The PDK used here is ASAP7 with modified .lib files: the timing, capacitance and power values were changed, while the .lef, .gds and wire RC files are unchanged. All results below are for the modified .lib, and differ from what the original PDK gives.

File: config.mk
export PLATFORM = asap7
export DESIGN_NAME = mem_arbiter
export DESIGN_NICKNAME = d
export VERILOG_FILES = /design/src/rtl/mem_arb_pkg.sv /design/src/rtl/arb_starve_counter.sv /design/src/rtl/mem_arbiter.sv
export SDC_FILE = /design/constraint.sdc
export NUM_CORES = 1
export LEC_CHECK = 0
export BUFFER_PORTS_ARGS = -buffer_cell BUFx2_ASAP7_75t_R
export CAP_MARGIN = 20
export CORE_UTILIZATION = 33
export CORNER = TC
export DETAILED_ROUTE_END_ITERATION = 10
export PLACE_DENSITY_LB_ADDON = 0.15
export SLEW_MARGIN = 30
export SYNTH_ARGS = -nofsm -noshare
export SYNTH_HDL_FRONTEND = slang
export SYNTH_HIERARCHICAL = 1
export SYNTH_MINIMUM_KEEP_SIZE = 0
export SYNTH_SLANG_ARGS = --single-unit
export TC_NLDM_LIB_FILES = /design/modified/asap7sc7p5t_AO_RVT_TT_nldm_211120.lib /design/modified/asap7sc7p5t_INVBUF_RVT_TT_nldm_220122.lib /design/modified/asap7sc7p5t_OA_RVT_TT_nldm_211120.lib /design/modified/asap7sc7p5t_SIMPLE_RVT_TT_nldm_211120.lib /design/modified/asap7sc7p5t_SEQ_RVT_TT_nldm_220123.lib
File: constraint.sdc
# times in ps, capacitances in fF
create_clock -name i_clk -period 414 [get_ports i_clk]
set_input_delay 20.7 -clock i_clk [delete_from_list [all_inputs] [get_ports i_clk]]
set_output_delay 20.7 -clock i_clk [all_outputs]
set_load 5 [all_outputs]
File: src/rtl/mem_arb_pkg.sv
`default_nettype none
// ============================================================================
// Module   : mem_arb_pkg
// Brief    : Shared encodings and helpers for the fetch/data memory arbiter.
// Revision : 1.0 - initial release
// ============================================================================
package mem_arb_pkg;

    localparam logic [1:0] OWNER_NONE = 2'b00;
    localparam logic [1:0] OWNER_IF   = 2'b01;
    localparam logic [1:0] OWNER_DM   = 2'b10;

    localparam logic PRI_DM_FIRST = 1'b0;
    localparam logic PRI_IF_FIRST = 1'b1;

    // Counter width: enough bits to hold the limit, never narrower than 4.
    function automatic int starve_cnt_width(input int limit);
        int w;
        w = 1;
        for (int i = 1; i < 32; i++) begin
            if ((1 << w) <= limit) w = w + 1;
        end
        return (w < 4) ? 4 : w;
    endfunction

endpackage
`default_nettype wire

File: src/rtl/arb_starve_counter.sv
`default_nettype none
// ============================================================================
// Module   : arb_starve_counter
// Brief    : Counts consecutive denied fetch cycles, saturating at the limit.
// Revision : 1.0 - initial release
// ============================================================================
module arb_starve_counter
    import mem_arb_pkg::*;
#(
    parameter int STARVE_LIMIT = 4,
    parameter int CW           = starve_cnt_width(STARVE_LIMIT)
) (
    input  logic          i_clk,
    input  logic          i_reset,
    input  logic          i_wait,
    input  logic          i_clear,
    output logic [CW-1:0] o_cnt,
    output logic          o_boost
);

    localparam logic [CW-1:0] c_limit = CW'(STARVE_LIMIT);

    logic [CW-1:0] r_cnt;

    always_ff @(posedge i_clk) begin
        if (i_reset) begin
            r_cnt <= '0;
        end else if (i_clear || !i_wait) begin
            r_cnt <= '0;
        end else if (r_cnt != c_limit) begin
            r_cnt <= r_cnt + 1'b1;
        end
    end

    assign o_cnt   = r_cnt;
    assign o_boost = (r_cnt == c_limit);

endmodule
`default_nettype wire

File: src/rtl/mem_arbiter.sv
`default_nettype none
// ============================================================================
// Module   : mem_arbiter
// Brief    : Shares a single-port synchronous memory between instruction fetch
//            and data access, data-first with a starvation escape for fetch.
// Revision : 1.0 - initial release
// ============================================================================
module mem_arbiter
    import mem_arb_pkg::*;
#(
    parameter int AW           = 8,
    parameter int DW           = 32,
    parameter int STARVE_LIMIT = 4
) (
    input  logic          i_clk,
    input  logic          i_reset,
    input  logic          i_if_req,
    input  logic [AW-1:0] i_if_addr,
    output logic          o_if_gnt,
    output logic          o_if_rvalid,
    output logic [DW-1:0] o_if_rdata,
    input  logic          i_dm_req,
    input  logic          i_dm_we,
    input  logic [AW-1:0] i_dm_addr,
    input  logic [DW-1:0] i_dm_wdata,
    output logic          o_dm_gnt,
    output logic          o_dm_rvalid,
    output logic [DW-1:0] o_dm_rdata,
    output logic [AW-1:0] o_mem_addr,
    output logic [DW-1:0] o_mem_wdata,
    output logic          o_mem_read,
    output logic          o_mem_write,
    input  logic [DW-1:0] i_mem_rdata,
    output logic          o_stall_if
);

    localparam int CW = starve_cnt_width(STARVE_LIMIT);

    logic          w_if_gnt;
    logic          w_dm_gnt;
    logic          w_boost;
    logic          w_pri;
    logic [CW-1:0] w_unused_starve_cnt;
    logic [1:0]    r_rsp_owner;

    arb_starve_counter #(
        .STARVE_LIMIT (STARVE_LIMIT),
        .CW           (CW)
    ) u_starve (
        .i_clk   (i_clk),
        .i_reset (i_reset),
        .i_wait  (i_if_req),
        .i_clear (w_if_gnt),
        .o_cnt   (w_unused_starve_cnt),
        .o_boost (w_boost)
    );

    assign w_pri = w_boost ? PRI_IF_FIRST : PRI_DM_FIRST;

    // Grants are held low throughout reset so the memory sees no access.
    always_comb begin
        w_if_gnt = 1'b0;
        w_dm_gnt = 1'b0;
        if (!i_reset) begin
            if (w_pri == PRI_IF_FIRST) begin
                w_if_gnt = i_if_req;
                w_dm_gnt = i_dm_req & ~i_if_req;
            end else begin
                w_dm_gnt = i_dm_req;
                w_if_gnt = i_if_req & ~i_dm_req;
            end
        end
    end

    always_comb begin
        o_mem_addr  = '0;
        o_mem_wdata = '0;
        o_mem_read  = 1'b0;
        o_mem_write = 1'b0;
        if (w_if_gnt) begin
            o_mem_addr = i_if_addr;
            o_mem_read = 1'b1;
        end else if (w_dm_gnt) begin
            o_mem_addr  = i_dm_addr;
            o_mem_wdata = i_dm_wdata;
            o_mem_read  = ~i_dm_we;
            o_mem_write = i_dm_we;
        end
    end

    always_ff @(posedge i_clk) begin
        if (i_reset) begin
            r_rsp_owner <= OWNER_NONE;
        end else if (w_if_gnt) begin
            r_rsp_owner <= OWNER_IF;
        end else if (w_dm_gnt && !i_dm_we) begin
            r_rsp_owner <= OWNER_DM;
        end else begin
            r_rsp_owner <= OWNER_NONE;
        end
    end

    assign o_if_gnt    = w_if_gnt;
    assign o_dm_gnt    = w_dm_gnt;
    assign o_stall_if  = i_if_req & ~w_if_gnt;
    assign o_if_rvalid = (r_rsp_owner == OWNER_IF);
    assign o_dm_rvalid = (r_rsp_owner == OWNER_DM);
    assign o_if_rdata  = i_mem_rdata;
    assign o_dm_rdata  = i_mem_rdata;

endmodule
`default_nettype wire

File: asap7_excerpts/config.mk
# Some lines of asap7/config.mk
# A value set with ?= is a default, which the design's own settings replace.
export DONT_USE_CELLS          = *x1p*_ASAP7* *xp*_ASAP7*
export DONT_USE_CELLS          += SDF* ICG*
export IO_PLACER_H             ?= M4
export IO_PLACER_V             ?= M5
export MIN_ROUTING_LAYER       ?= M2
export MIN_CLK_ROUTING_LAYER   ?= M4
export MAX_ROUTING_LAYER       ?= M7
File: asap7_excerpts/tech.lef
# Some lines of asap7/lef/asap7_tech_1x_201209.lef
LAYER M2
  TYPE ROUTING ;
  DIRECTION HORIZONTAL ;
  WIDTH 0.018 ;
  PITCH 0.045 0.036 ;
END M2
LAYER M3
  TYPE ROUTING ;
  DIRECTION VERTICAL ;
  PITCH 0.036 ;
  WIDTH 0.018 ;
END M3
LAYER M4
  TYPE ROUTING ;
  DIRECTION HORIZONTAL ;
  PITCH 0.048 ;
  WIDTH 0.024 ;
END M4
LAYER M5
  TYPE ROUTING ;
  DIRECTION VERTICAL ;
  PITCH 0.048 ;
  WIDTH 0.024 ;
END M5
LAYER M6
  TYPE ROUTING ;
  DIRECTION HORIZONTAL ;
  PITCH 0.064 ;
  WIDTH 0.032 ;
END M6
LAYER M7
  TYPE ROUTING ;
  DIRECTION VERTICAL ;
  PITCH 0.064 ;
  WIDTH 0.032 ;
  TYPE ROUTING ;
  DIRECTION VERTICAL ;
END M7
# Some lines of asap7/lef/asap7sc7p5t_28_R_1x_220121a.lef
SITE asap7sc7p5t
  CLASS CORE ;
  SIZE 0.054 BY 0.270 ;
END asap7sc7p5t
File: asap7_excerpts/setRC.tcl
# Some lines of asap7/setRC.tcl
# kohm/um and fF/um, for estimates until the routed wires are extracted.
set_layer_rc -layer M2 -resistance 4.62311E-02 -capacitance 1.84542E-01
set_layer_rc -layer M3 -resistance 3.63251E-02 -capacitance 1.53955E-01
set_layer_rc -layer M4 -resistance 2.03083E-02 -capacitance 1.89434E-01
set_layer_rc -layer M5 -resistance 1.93005E-02 -capacitance 1.71593E-01
set_layer_rc -layer M6 -resistance 1.18619E-02 -capacitance 1.76146E-01
set_layer_rc -layer M7 -resistance 1.25311E-02 -capacitance 1.47030E-01
set_wire_rc -signal -resistance 3.23151E-02 -capacitance 1.73323E-01
set_wire_rc -clock -resistance 5.13971E-02 -capacitance 1.44549E-01
File: asap7_excerpts/modified/cells.lib
/* Modified .lib (not the original ASAP7 values) */
/* Excerpt of the modified library that the flow read. Cells: for some kinds of gate, the type with
   the most total area after synthesis. It also covers part of the worst setup path after layout.
   Delay tables are given for some arcs of that path, cut to the rows and columns near its slews and
   loads. Further tables are examples, with their first few index points only. Units and nominal
   conditions, the same in each file, are given once. Everything else is left out. */
/* /design/modified/asap7sc7p5t_AO_RVT_TT_nldm_211120.lib (modified) */
library (asap7sc7p5t_AO_RVT_TT_nldm_211120) {
  delay_model : table_lookup;
  capacitive_load_unit (1,ff);
  leakage_power_unit : "1pW";
  time_unit : "1ps";
  voltage_unit : "1V";
  nom_voltage : 0.7;
  lu_table_template (delay_template_7x7_x1) {
    variable_1 : input_net_transition;
    variable_2 : total_output_net_capacitance;
  }
  cell (AO33x2_ASAP7_75t_R) {
    area : 0.1458;
    leakage_power () {
      value : 247.604;
    }
    pin (Y) {
      direction : output;
      function : "(A1 * A2 * A3) + (B1 * B2 * B3)";
      timing () {
        related_pin : "A1";
        timing_sense : positive_unate;
        timing_type : combinational;
        cell_rise (delay_template_7x7_x1) {
          index_1 ("5, 10");
          index_2 ("1.44, 2.88, 5.76");
          values ( \
            "21.0501, 24.2938, 29.5632", \
            "22.0278, 25.2736, 30.538" \
          );
        }
      }
    }
    pin (A1) {
      direction : input;
      capacitance : 0.620786;
      rise_capacitance : 0.614639;
      fall_capacitance : 0.620786;
    }
    pin (A2) {
      direction : input;
      capacitance : 0.540497;
      rise_capacitance : 0.540497;
      fall_capacitance : 0.536797;
    }
    pin (A3) {
      direction : input;
      capacitance : 0.582328;
      rise_capacitance : 0.582328;
      fall_capacitance : 0.578012;
    }
    pin (B1) {
      direction : input;
      capacitance : 0.662062;
      rise_capacitance : 0.661597;
      fall_capacitance : 0.662062;
    }
    pin (B2) {
      direction : input;
      capacitance : 0.589539;
      rise_capacitance : 0.589539;
      fall_capacitance : 0.580614;
    }
    pin (B3) {
      direction : input;
      capacitance : 0.616183;
      rise_capacitance : 0.616183;
      fall_capacitance : 0.606399;
    }
  }
}
/* /design/modified/asap7sc7p5t_INVBUF_RVT_TT_nldm_220122.lib (modified) */
library (asap7sc7p5t_INVBUF_RVT_TT_nldm_211120) {
  lu_table_template (delay_template_7x7_x1) {
    variable_1 : input_net_transition;
    variable_2 : total_output_net_capacitance;
  }
  power_lut_template (power_template_7x7_x1) {
    variable_1 : input_transition_time;
    variable_2 : total_output_net_capacitance;
  }
  cell (BUFx2_ASAP7_75t_R) {
    area : 0.0729;
    leakage_power () {
      value : 276.945;
    }
    pin (Y) {
      direction : output;
      function : "A";
      timing () {
        related_pin : "A";
        timing_sense : positive_unate;
        timing_type : combinational;
        cell_fall (delay_template_7x7_x1) {
          index_1 ("5, 10");
          index_2 ("1.44, 2.88, 5.76, 11.52");
          values ( \
            "13.8518, 16.1383, 20.0854, 27.344", \
            "15.1157, 17.4185, 21.3661, 28.6251" \
          );
        }
      }
      internal_power () {
        related_pin : "A";
        rise_power (power_template_7x7_x1) {
          index_1 ("5, 10, 20");
          index_2 ("1.44, 2.88");
          values ( \
            "0.326731, 0.342356", \
            "0.319878, 0.334206", \
            "0.305615, 0.314761" \
          );
        }
      }
    }
    pin (A) {
      direction : input;
      capacitance : 0.705248;
      rise_capacitance : 0.705248;
      fall_capacitance : 0.705184;
    }
  }
  cell (INVx1_ASAP7_75t_R) {
    area : 0.04374;
    leakage_power () {
      value : 60.3674;
    }
    pin (Y) {
      direction : output;
      function : "!A";
    }
    pin (A) {
      direction : input;
      capacitance : 0.898896;
      rise_capacitance : 0.898896;
      fall_capacitance : 0.898488;
    }
  }
  cell (INVx2_ASAP7_75t_R) {
    area : 0.05832;
    pin (Y) {
      direction : output;
      function : "!A";
      timing () {
        related_pin : "A";
        timing_sense : negative_unate;
        timing_type : combinational;
        cell_rise (delay_template_7x7_x1) {
          index_1 ("10, 20, 40");
          index_2 ("1.44, 2.88, 5.76");
          values ( \
            "8.03097, 10.8518, 16.4326", \
            "10.7386, 14.3746, 20.1571", \
            "14.4228, 19.481, 26.9769" \
          );
        }
      }
    }
    pin (A) {
      direction : input;
      capacitance : 1.72957;
      rise_capacitance : 1.72957;
      fall_capacitance : 1.72783;
    }
  }
}
/* /design/modified/asap7sc7p5t_OA_RVT_TT_nldm_211120.lib (modified) */
library (asap7sc7p5t_OA_RVT_TT_nldm_211120) {
  lu_table_template (delay_template_7x7_x1) {
    variable_1 : input_net_transition;
    variable_2 : total_output_net_capacitance;
  }
  cell (OA21x2_ASAP7_75t_R) {
    area : 0.10206;
    leakage_power () {
      value : 437.442;
    }
    pin (Y) {
      direction : output;
      function : "(A1 * B) + (A2 * B)";
      timing () {
        related_pin : "A1";
        timing_sense : positive_unate;
        timing_type : combinational;
        cell_rise (delay_template_7x7_x1) {
          index_1 ("5, 10, 20");
          index_2 ("1.44, 2.88, 5.76");
          values ( \
            "19.5625, 22.9828, 28.9194", \
            "20.973, 24.391, 30.3202", \
            "24.0431, 27.4092, 33.3489" \
          );
        }
      }
    }
    pin (A1) {
      direction : input;
      capacitance : 0.693355;
      rise_capacitance : 0.683931;
      fall_capacitance : 0.693355;
    }
    pin (A2) {
      direction : input;
      capacitance : 0.731114;
      rise_capacitance : 0.729905;
      fall_capacitance : 0.731114;
    }
    pin (B) {
      direction : input;
      capacitance : 0.715817;
      rise_capacitance : 0.715817;
      fall_capacitance : 0.706389;
    }
  }
}
/* /design/modified/asap7sc7p5t_SIMPLE_RVT_TT_nldm_211120.lib (modified) */
library (asap7sc7p5t_SIMPLE_RVT_TT_nldm_211120) {
  lu_table_template (delay_template_7x7_x1) {
    variable_1 : input_net_transition;
    variable_2 : total_output_net_capacitance;
  }
  power_lut_template (power_template_7x7_x1) {
    variable_1 : input_transition_time;
    variable_2 : total_output_net_capacitance;
  }
  cell (AND2x2_ASAP7_75t_R) {
    area : 0.08748;
    leakage_power () {
      value : 320.542;
    }
    pin (Y) {
      direction : output;
      function : "(A * B)";
      timing () {
        related_pin : "B";
        timing_sense : positive_unate;
        timing_type : combinational;
        cell_fall (delay_template_7x7_x1) {
          index_1 ("40, 80");
          index_2 ("1.44, 2.88");
          values ( \
            "21.8911, 24.1622", \
            "28.3514, 30.7709" \
          );
        }
      }
      internal_power () {
        related_pin : "B";
        rise_power (power_template_7x7_x1) {
          index_1 ("5, 10, 20");
          index_2 ("1.44, 2.88, 5.76");
          values ( \
            "0.19786, 0.206817, 0.215989", \
            "0.194038, 0.202897, 0.21228", \
            "0.187154, 0.192295, 0.200478" \
          );
        }
      }
    }
    pin (A) {
      direction : input;
      capacitance : 0.512326;
      rise_capacitance : 0.512326;
      fall_capacitance : 0.498309;
    }
    pin (B) {
      direction : input;
      capacitance : 0.557901;
      rise_capacitance : 0.557586;
      fall_capacitance : 0.557901;
    }
  }
  cell (NAND2x2_ASAP7_75t_R) {
    area : 0.1458;
    leakage_power () {
      value : 224.439;
    }
    pin (Y) {
      direction : output;
      function : "(!A) + (!B)";
      timing () {
        related_pin : "B";
        timing_sense : negative_unate;
        timing_type : combinational;
        cell_fall (delay_template_7x7_x1) {
          index_1 ("20, 40");
          index_2 ("2.88, 5.76, 11.52");
          values ( \
            "11.9471, 16.0931, 23.4725", \
            "15.3597, 21.0042, 29.6349" \
          );
        }
      }
    }
    pin (A) {
      direction : input;
      capacitance : 2.55633;
      rise_capacitance : 2.55633;
      fall_capacitance : 2.45723;
    }
    pin (B) {
      direction : input;
      capacitance : 2.71256;
      rise_capacitance : 2.71073;
      fall_capacitance : 2.71256;
    }
  }
  cell (NOR2x1_ASAP7_75t_R) {
    area : 0.08748;
    leakage_power () {
      value : 109.144;
    }
    pin (Y) {
      direction : output;
      function : "(!A * !B)";
      timing () {
        related_pin : "A";
        timing_sense : negative_unate;
        timing_type : combinational;
        cell_rise (delay_template_7x7_x1) {
          index_1 ("5, 10");
          index_2 ("0.72, 1.44, 2.88");
          values ( \
            "5.50771, 7.17269, 10.4527", \
            "6.40001, 8.07812, 11.3752" \
          );
        }
      }
    }
    pin (A) {
      direction : input;
      capacitance : 1.0314;
      rise_capacitance : 0.992655;
      fall_capacitance : 1.0314;
    }
    pin (B) {
      direction : input;
      capacitance : 1.0477;
      rise_capacitance : 1.0477;
      fall_capacitance : 1.04515;
    }
  }
  cell (OR4x1_ASAP7_75t_R) {
    area : 0.10206;
    leakage_power () {
      value : 213.185;
    }
    pin (Y) {
      direction : output;
      function : "(A) + (B) + (C) + (D)";
      timing () {
        related_pin : "C";
        timing_sense : positive_unate;
        timing_type : combinational;
        cell_fall (delay_template_7x7_x1) {
          index_1 ("10, 20");
          index_2 ("1.44, 2.88");
          values ( \
            "29.5868, 34.3437", \
            "31.0533, 35.7973" \
          );
        }
      }
    }
    pin (A) {
      direction : input;
      capacitance : 0.804836;
      rise_capacitance : 0.804836;
      fall_capacitance : 0.799872;
    }
    pin (B) {
      direction : input;
      capacitance : 0.745004;
      rise_capacitance : 0.73045;
      fall_capacitance : 0.745004;
    }
    pin (C) {
      direction : input;
      capacitance : 0.739499;
      rise_capacitance : 0.724989;
      fall_capacitance : 0.739499;
    }
    pin (D) {
      direction : input;
      capacitance : 0.765763;
      rise_capacitance : 0.748969;
      fall_capacitance : 0.765763;
    }
  }
  cell (XNOR2x1_ASAP7_75t_R) {
    area : 0.17496;
    leakage_power () {
      value : 411.256;
    }
    pin (Y) {
      direction : output;
      function : "(A * B) + (!A * !B)";
      timing () {
        related_pin : "A";
        timing_sense : positive_unate;
        timing_type : combinational;
        when : "B";
        cell_rise (delay_template_7x7_x1) {
          index_1 ("5, 10");
          index_2 ("0.72, 1.44");
          values ( \
            "14.1046, 15.6947", \
            "15.1551, 16.6752" \
          );
        }
      }
    }
    pin (A) {
      direction : input;
      capacitance : 1.97543;
      rise_capacitance : 1.93227;
      fall_capacitance : 1.97543;
    }
    pin (B) {
      direction : input;
      capacitance : 1.97126;
      rise_capacitance : 1.95707;
      fall_capacitance : 1.97126;
    }
  }
}
/* /design/modified/asap7sc7p5t_SEQ_RVT_TT_nldm_220123.lib (modified) */
library (asap7sc7p5t_SEQ_RVT_TT_nldm_220123) {
  lu_table_template (delay_template_7x7) {
    variable_1 : input_net_transition;
    variable_2 : total_output_net_capacitance;
  }
  power_lut_template (passive_power_template_7x1) {
    variable_1 : input_transition_time;
  }
  cell (DFFHQNx1_ASAP7_75t_R) {
    area : 0.2916;
    leakage_power () {
      value : 434.203;
    }
    pin (QN) {
      direction : output;
      function : "IQN";
      timing () {
        related_pin : "CLK";
        timing_sense : non_unate;
        timing_type : rising_edge;
        cell_rise (delay_template_7x7) {
          index_1 ("10, 20, 40");
          index_2 ("2.88, 5.76");
          values ( \
            "33.171, 40.3561", \
            "34.9308, 42.1165", \
            "37.8515, 45.0349" \
          );
        }
      }
    }
    pin (CLK) {
      direction : input;
      capacitance : 0.59342;
      rise_capacitance : 0.593084;
      fall_capacitance : 0.59342;
      internal_power () {
        when : "(!D * !QN)";
        fall_power (passive_power_template_7x1) {
          index_1 ("5, 10");
          values ( \
            "0.723035, 0.71871" \
          );
        }
      }
    }
    pin (D) {
      direction : input;
      capacitance : 0.698528;
      rise_capacitance : 0.698528;
      fall_capacitance : 0.694632;
    }
    ff (IQN,IQNN) {
      clocked_on : "CLK";
      next_state : "!D";
    }
  }
}
Results with the modified .lib:
; Word-level counts from Yosys, hierarchy flattened
; Cells that the tools add are included.
; Widths: inputs -> output; s select.
[totals]
in_bits = 85
elab_cells = 36
out_inout_bits = 111
regBits = 6
[classes]
mux = 15
n_eq_ne = 4
add_sub_neg = 1
reduce_logical = 6
bitwise = 7
[op_table]
columns = operator, count
row1 = $mux 32, 2
row2 = $mux 8, 2
row3 = $mux 1, 10
row4 = $add 4x1->4 const B, 1
row5 = $eq 4x3->1 const B, 1
row6 = $ne 4x3->1 const B, 1
row7 = $not 1->1, 4
row8 = $reduce_or 2->1, 2
row9 = $and 1x1->1, 3
row10 = $eq 2x1->1 const B, 1
row11 = $eq 2x2->1 const B, 1
row12 = $logic_not 1->1, 2
row13 = $mux 2, 1
row14 = $logic_and 1x1->1, 1
row15 = $logic_or 1x1->1, 1

; Depth between registers and ports, before layout
[depth]
word_depth = 7
ltp_mapped = 9
mapped_depth_nobuf = 8

; Modules after synthesis
; The synthesis kept the hierarchy.
[by_module_without_submodules]
columns = module, area_each_um2, cells_each, seq_area_each_um2, n_inst
row1 = mem_arbiter, 12.860, 138, 0.583, 1
row2 = arb_starve_counter, 2.610, 21, 1.166, 1

; Worst setup path after synthesis
; Ideal clock, no wire load.
[synth_path]
kind = flip-flop to flip-flop
start = reg u_starve.r_cnt[0] (netlist: u_starve/o_cnt[0])
end = reg u_starve.r_cnt[0] (netlist: u_starve/o_cnt[0])
period_less_slack_ps = 203.9
setup_slack_ps = 210.1
setup_time_ps = 9.0
required_time_ps = 405.0
path_stages_with_launch = 10
arrival_ps = 194.9
path_buffers = 1
cell_sequence = DFFHQNx1 -> INVx2 -> OR4x1 -> INVx2 -> OA21x2 -> BUFx3 -> AND2x2 -> INVx1 -> AND3x1 -> AND3x2
[synth_via]
elab_chain_len = 6
elab_cells_between_ends = 8
classes_between = 1 x add/sub / 2 x eq/ne / 3 x mux / 2 x reduce/logical
[synth_rtl]
columns = item, line_no
row1 = "start, declared", arb_starve_counter.sv:23  ; logic [CW-1:0] r_cnt;
row2 = "start signal, assigned", arb_starve_counter.sv:31  ; r_cnt <= r_cnt + 1'b1;
row3 = $eq 4x3->1, arb_starve_counter.sv:36  ; assign o_boost = (r_cnt == c_limit);
row4 = via w_boost, mem_arbiter.sv:41  ; logic w_boost;
row5 = $mux 1, mem_arbiter.sv:58  ; assign w_pri = w_boost ? PRI_IF_FIRST : PRI_DM_FIRST;
row6 = $mux 1, mem_arbiter.sv:65  ; if (w_pri == PRI_IF_FIRST) begin
row7 = $mux 1, mem_arbiter.sv:64  ; if (!i_reset) begin
row8 = via o_if_gnt, mem_arbiter.sv:19  ; output logic o_if_gnt,
row9 = $logic_or 1x1->1, arb_starve_counter.sv:28  ; end else if (i_clear || !i_wait) begin
row10 = $reduce_or 2->1 (no line), -
; The timed path passes the listed nets, and every way through them passes these cells.
; A chain may end at the register's enable or synchronous reset.

; Worst setup path after layout
[layout_path]
start = reg u_starve.r_cnt[1] (netlist: u_starve/o_cnt[1])
end = out o_mem_wdata[11]
[layout_via]
elab_chain_len = 6
elab_cells_between_ends = 8
classes_between = 1 x eq/ne / 7 x mux
[layout_rtl]
columns = item, line_no
row1 = $eq 4x3->1 *, arb_starve_counter.sv:36
row2 = via w_boost, mem_arbiter.sv:41
row3 = $mux 1 *, mem_arbiter.sv:58
row4 = $mux 1, mem_arbiter.sv:65
row5 = $mux 1, mem_arbiter.sv:64
row6 = $mux 32, mem_arbiter.sv:83  ; end else if (w_dm_gnt) begin
row7 = $mux 32 *, mem_arbiter.sv:80  ; if (w_if_gnt) begin
row8 = "end, declared", mem_arbiter.sv:30  ; output logic [DW-1:0] o_mem_wdata,
; Mark *: on every way through the listed nets, which the timed path passes. The rest lies on a longest branch.

; Use of the excerpt's cells after synthesis
[synth_cells_by_type]
columns = cell, count, total_area_um2
row1 = BUFx2, 67, 4.884
row2 = AND2x2, 40, 3.499
row3 = DFFHQNx1, 6, 1.750
row4 = AO33x2, 8, 1.166
row5 = INVx1, 6, 0.262
row6 = INVx2, 4, 0.233
row7 = OA21x2, 2, 0.204
row8 = XNOR2x1, 1, 0.175
row9 = NAND2x2, 1, 0.146
row10 = OR4x1, 1, 0.102
row11 = NOR2x1, 1, 0.087
row12 = other types (12), 22, 2.960
row13 = total, 159, 15.469

; Slew, load and delay along the final worst setup path
; With extracted wires. A load is pins plus wire; the timer also models wire resistance, so a delay can differ from the table's value at that load.
[layout_path_start]
kind = flip-flop to output port
launch_clk_at_ps = 27.5
[layout_path_arcs]
columns = cell, pins, edges, wire_delay_in_ps, input_slew_ps, load_cap_fF, cell_delay_ps
row1 = DFFHQNx1, CLK->QN, rise->rise, 0.0, 10.1, 4.80, 37.8
row2 = INVx3, A->Y, rise->fall, 0.3, 29.8, 1.67, 9.8
row3 = OR4x1, C->Y, fall->fall, 0.1, 10.4, 2.44, 32.8
row4 = INVx2, A->Y, fall->rise, 0.3, 19.2, 4.99, 18.2
row5 = NAND2x2, B->Y, rise->fall, 0.3, 25.5, 6.53, 18.1
row6 = AND3x4, C->Y, fall->fall, 1.1, 25.0, 27.23, 36.1
row7 = AND2x2, B->Y, fall->fall, 8.3, 49.9, 0.73, 22.3
row8 = BUFx2, A->Y, fall->fall, 0.0, 6.3, 5.40, 19.4
[layout_path_end]
arrival_ps = 233.3
required_time_ps = 393.3
setup_slack_ps = 160.0

Results with the modified .lib:
==> results.tsv <==
metric	value	unit
htree_num_levels	1	
ant_nets	0	
dieArea	78.3	um2
synth.yosys.seq_area_share	11.3	%
worst_pin_slew	142	ps
finalCritPeriodShare	61.4	%
clock-root-buffer	BUFx2	
cts_tree	built	
critPathKind	reg -> out	
maxSlewHeadroom	55.6	%
synth-compound-area-share	10.2	%
finalMaxSlewViolations	0	
dr_wl_m4	64	um
mappedNetlistArea	15.5	um2
overflow	0	
wl_per_cell	1.71	um
power_leakage	38.5	nW
cts_resized	0	
nets	277	
fmax	3940	MHz
finalPower	0.0000985	W
setup_violations	0	
syn_to_final_growth	21.8	%
portBuffers	99	
status	finished, final reports clean	
die_x	8.85	um
drt-m2-wl	121	um
grt_pass1_wl	607	um
synth_top_area_cell	BUFx2	
critPathRequiredTime	393	ps
r2r_slack	213	ps
critical_path_arrival	233	ps
synth_fa_ha_area_share	0	%
num_rows	25	
synth_top_area_share	31.6	%
yosys.area_share.simple	36.9	%
clk_pin_slew	11	ps
cts_buffers	3	
first_iter_violations	7	
design.core.area	45.9	um2
dpl.hpwl	364	um
synth_top_cells_by_area	BUFx2 (32%), AND2x2 (23%), DFFHQNx1 (11%)	
grt_usage	6.07	%
diodes	0	
path_cells	INVx3 > OR4x1 > INVx2 > NAND2x2 > AND3x4 > AND2x2 > BUFx2	
vdd_drop_max	755	uV
hp-start	i_dm_we	
skew	1.71	ps
post-cts-setup-buffer-count	0	
yosys_warnings	33	
synth_comb_area_leader	buffers and inverters	
cts.path.max_buffers	2	
remaining_drc_errors	0	
cp_slowest_cell	DFFHQNx1	
rsz0062_at_grt	false	
grt_pass1_vias	1280	
p_per_area	5230	mW/mm2
detail_route.wirelength	411	um
cp_max_fo	35	
fin_tns_setup	0	ps
cpPeakStageDelay	38	ps
synth_ff_type	DFFHQNx1	
start_util	33.7	%
async_reset_ff_share	0	%
hold_path_class	in -> reg	
synth-xor-area-share	2.17	%
cts_sinks	6	
synthCells	159	
start_kind	flop	
synth_common_cells	BUFx2 (67), AND2x2 (40), AND2x4 (9)	
end_kind	output port	
fp.dieH	8.85	um
drive_above_1_share	89.5	%
insertion_delay	28	ps
hold_violations	0	
wl_m3	156	um
grt_max_degree	36	
pin_count	196	
synth_cell_type_count	23	
stdcell_count	240	
routed_via_density	5.46	
gp_congestion	0.548	
syn_avg_cell_area	0.0973	um2
ys_ff_latch	6	
vias	1311	
cts_hold_repair.buffers	0	
startpoint	u_starve/o_cnt[1]	
dr.pass1.iters	2	
yosysMostFrequentCell	BUFx2	
syn_nets	244	
drv_cap	0	
dp_cells	237	
period_minus_slack	254	ps
r2r-start	u_starve/o_cnt[1]	
==> critical path: cells and delay by family, from the launching register on <==
family                 cells  cell delay [ps]
buffers and inverters      3               47
AND/OR/NAND/NOR            4              109
flip-flops                 1               38
==> layer usage <==
layer	part of all wire, %	vias up	GRT usage, %
M5	16	15	5.75
M7	0	-	0
M3	38	130	9.92
M1	-	498	-
M6	0.49	0	0.432
M4	16	135	4.42
M2	29	533	10.2
==> through the flow <==
stage	worst slack [ps]	util [%]	hold slack, ps	instance area, um2
floorplan	210	-	32.7	15.5
global placement	196	40.5	41.4	18.6
detailed placement	193	40.5	41.2	18.6
CTS	163	41.0	18.1	18.8
global route	152	41.0	18.4	18.8
finish	160	41.0	17.8	18.8
==> power by group <==
part	internal [W]	leakage [nW]	switching, W	total (W)
Sequential	0.0000226	2.52	0.000000603	0.0000232
Combinational	0.0000323	35.6	0.0000217	0.0000541
Clock	0.0000140	0.415	0.00000731	0.0000213
==> area by class of cell <==
class | count | area [um2]
Multi-Input combinational cell | 71 | 7.63
Timing Repair Buffer | 99 | 7.22
Inverter | 11 | 0.569
Sequential cell | 6 | 1.75
Tap cell | 50 | 1.46
Fill cell | 240 | 27.1
Clock buffer | 3 | 0.219
==> cell usage in the layout, fill, tap and decap left out <==
cell type / synthesis / routed
OA21x2: 2 / 2
BUFx2: 67 / 102
AND3x1: 2 / 2
OAI21x1: 1 / 1
AND2x2: 40 / 40
INVx1: 6 / 6
XNOR2x1: 1 / 1
XOR2x2: 1 / 1
INVx3: 1 / 1
AND2x4: 9 / 9
AND3x2: 1 / 1
NAND2x2: 1 / 1
INVx2: 4 / 4
AO21x1: 1 / 1
AO33x2: 8 / 8
NOR2x1: 1 / 1
AND3x4: 1 / 1
OR4x1: 1 / 1
OR3x1: 1 / 1
DFFHQNx1: 6 / 6
==> sequential cells by signal, summed over array words and instances, names as in the netlist <==
signal and count:
u_starve/o_cnt 4, r_rsp_owner 2
==> cells by family after synthesis <==
group,count (synthesis)
AO/OA/AOI/OAI,12
buffers and inverters,82
flip-flops,6
XOR/XNOR,2
AND/OR/NAND/NOR,57
==> path summary, 6_finish.rpt <==
kind                        to  cells past startpoint
max reg2reg  u_starve/o_cnt[3]                      8
min             r_rsp_owner[1]                      3
min reg2reg  u_starve/o_cnt[0]                      1
max            o_mem_wdata[11]                      7
No activity file was read; power rests on OpenSTA's default activity.
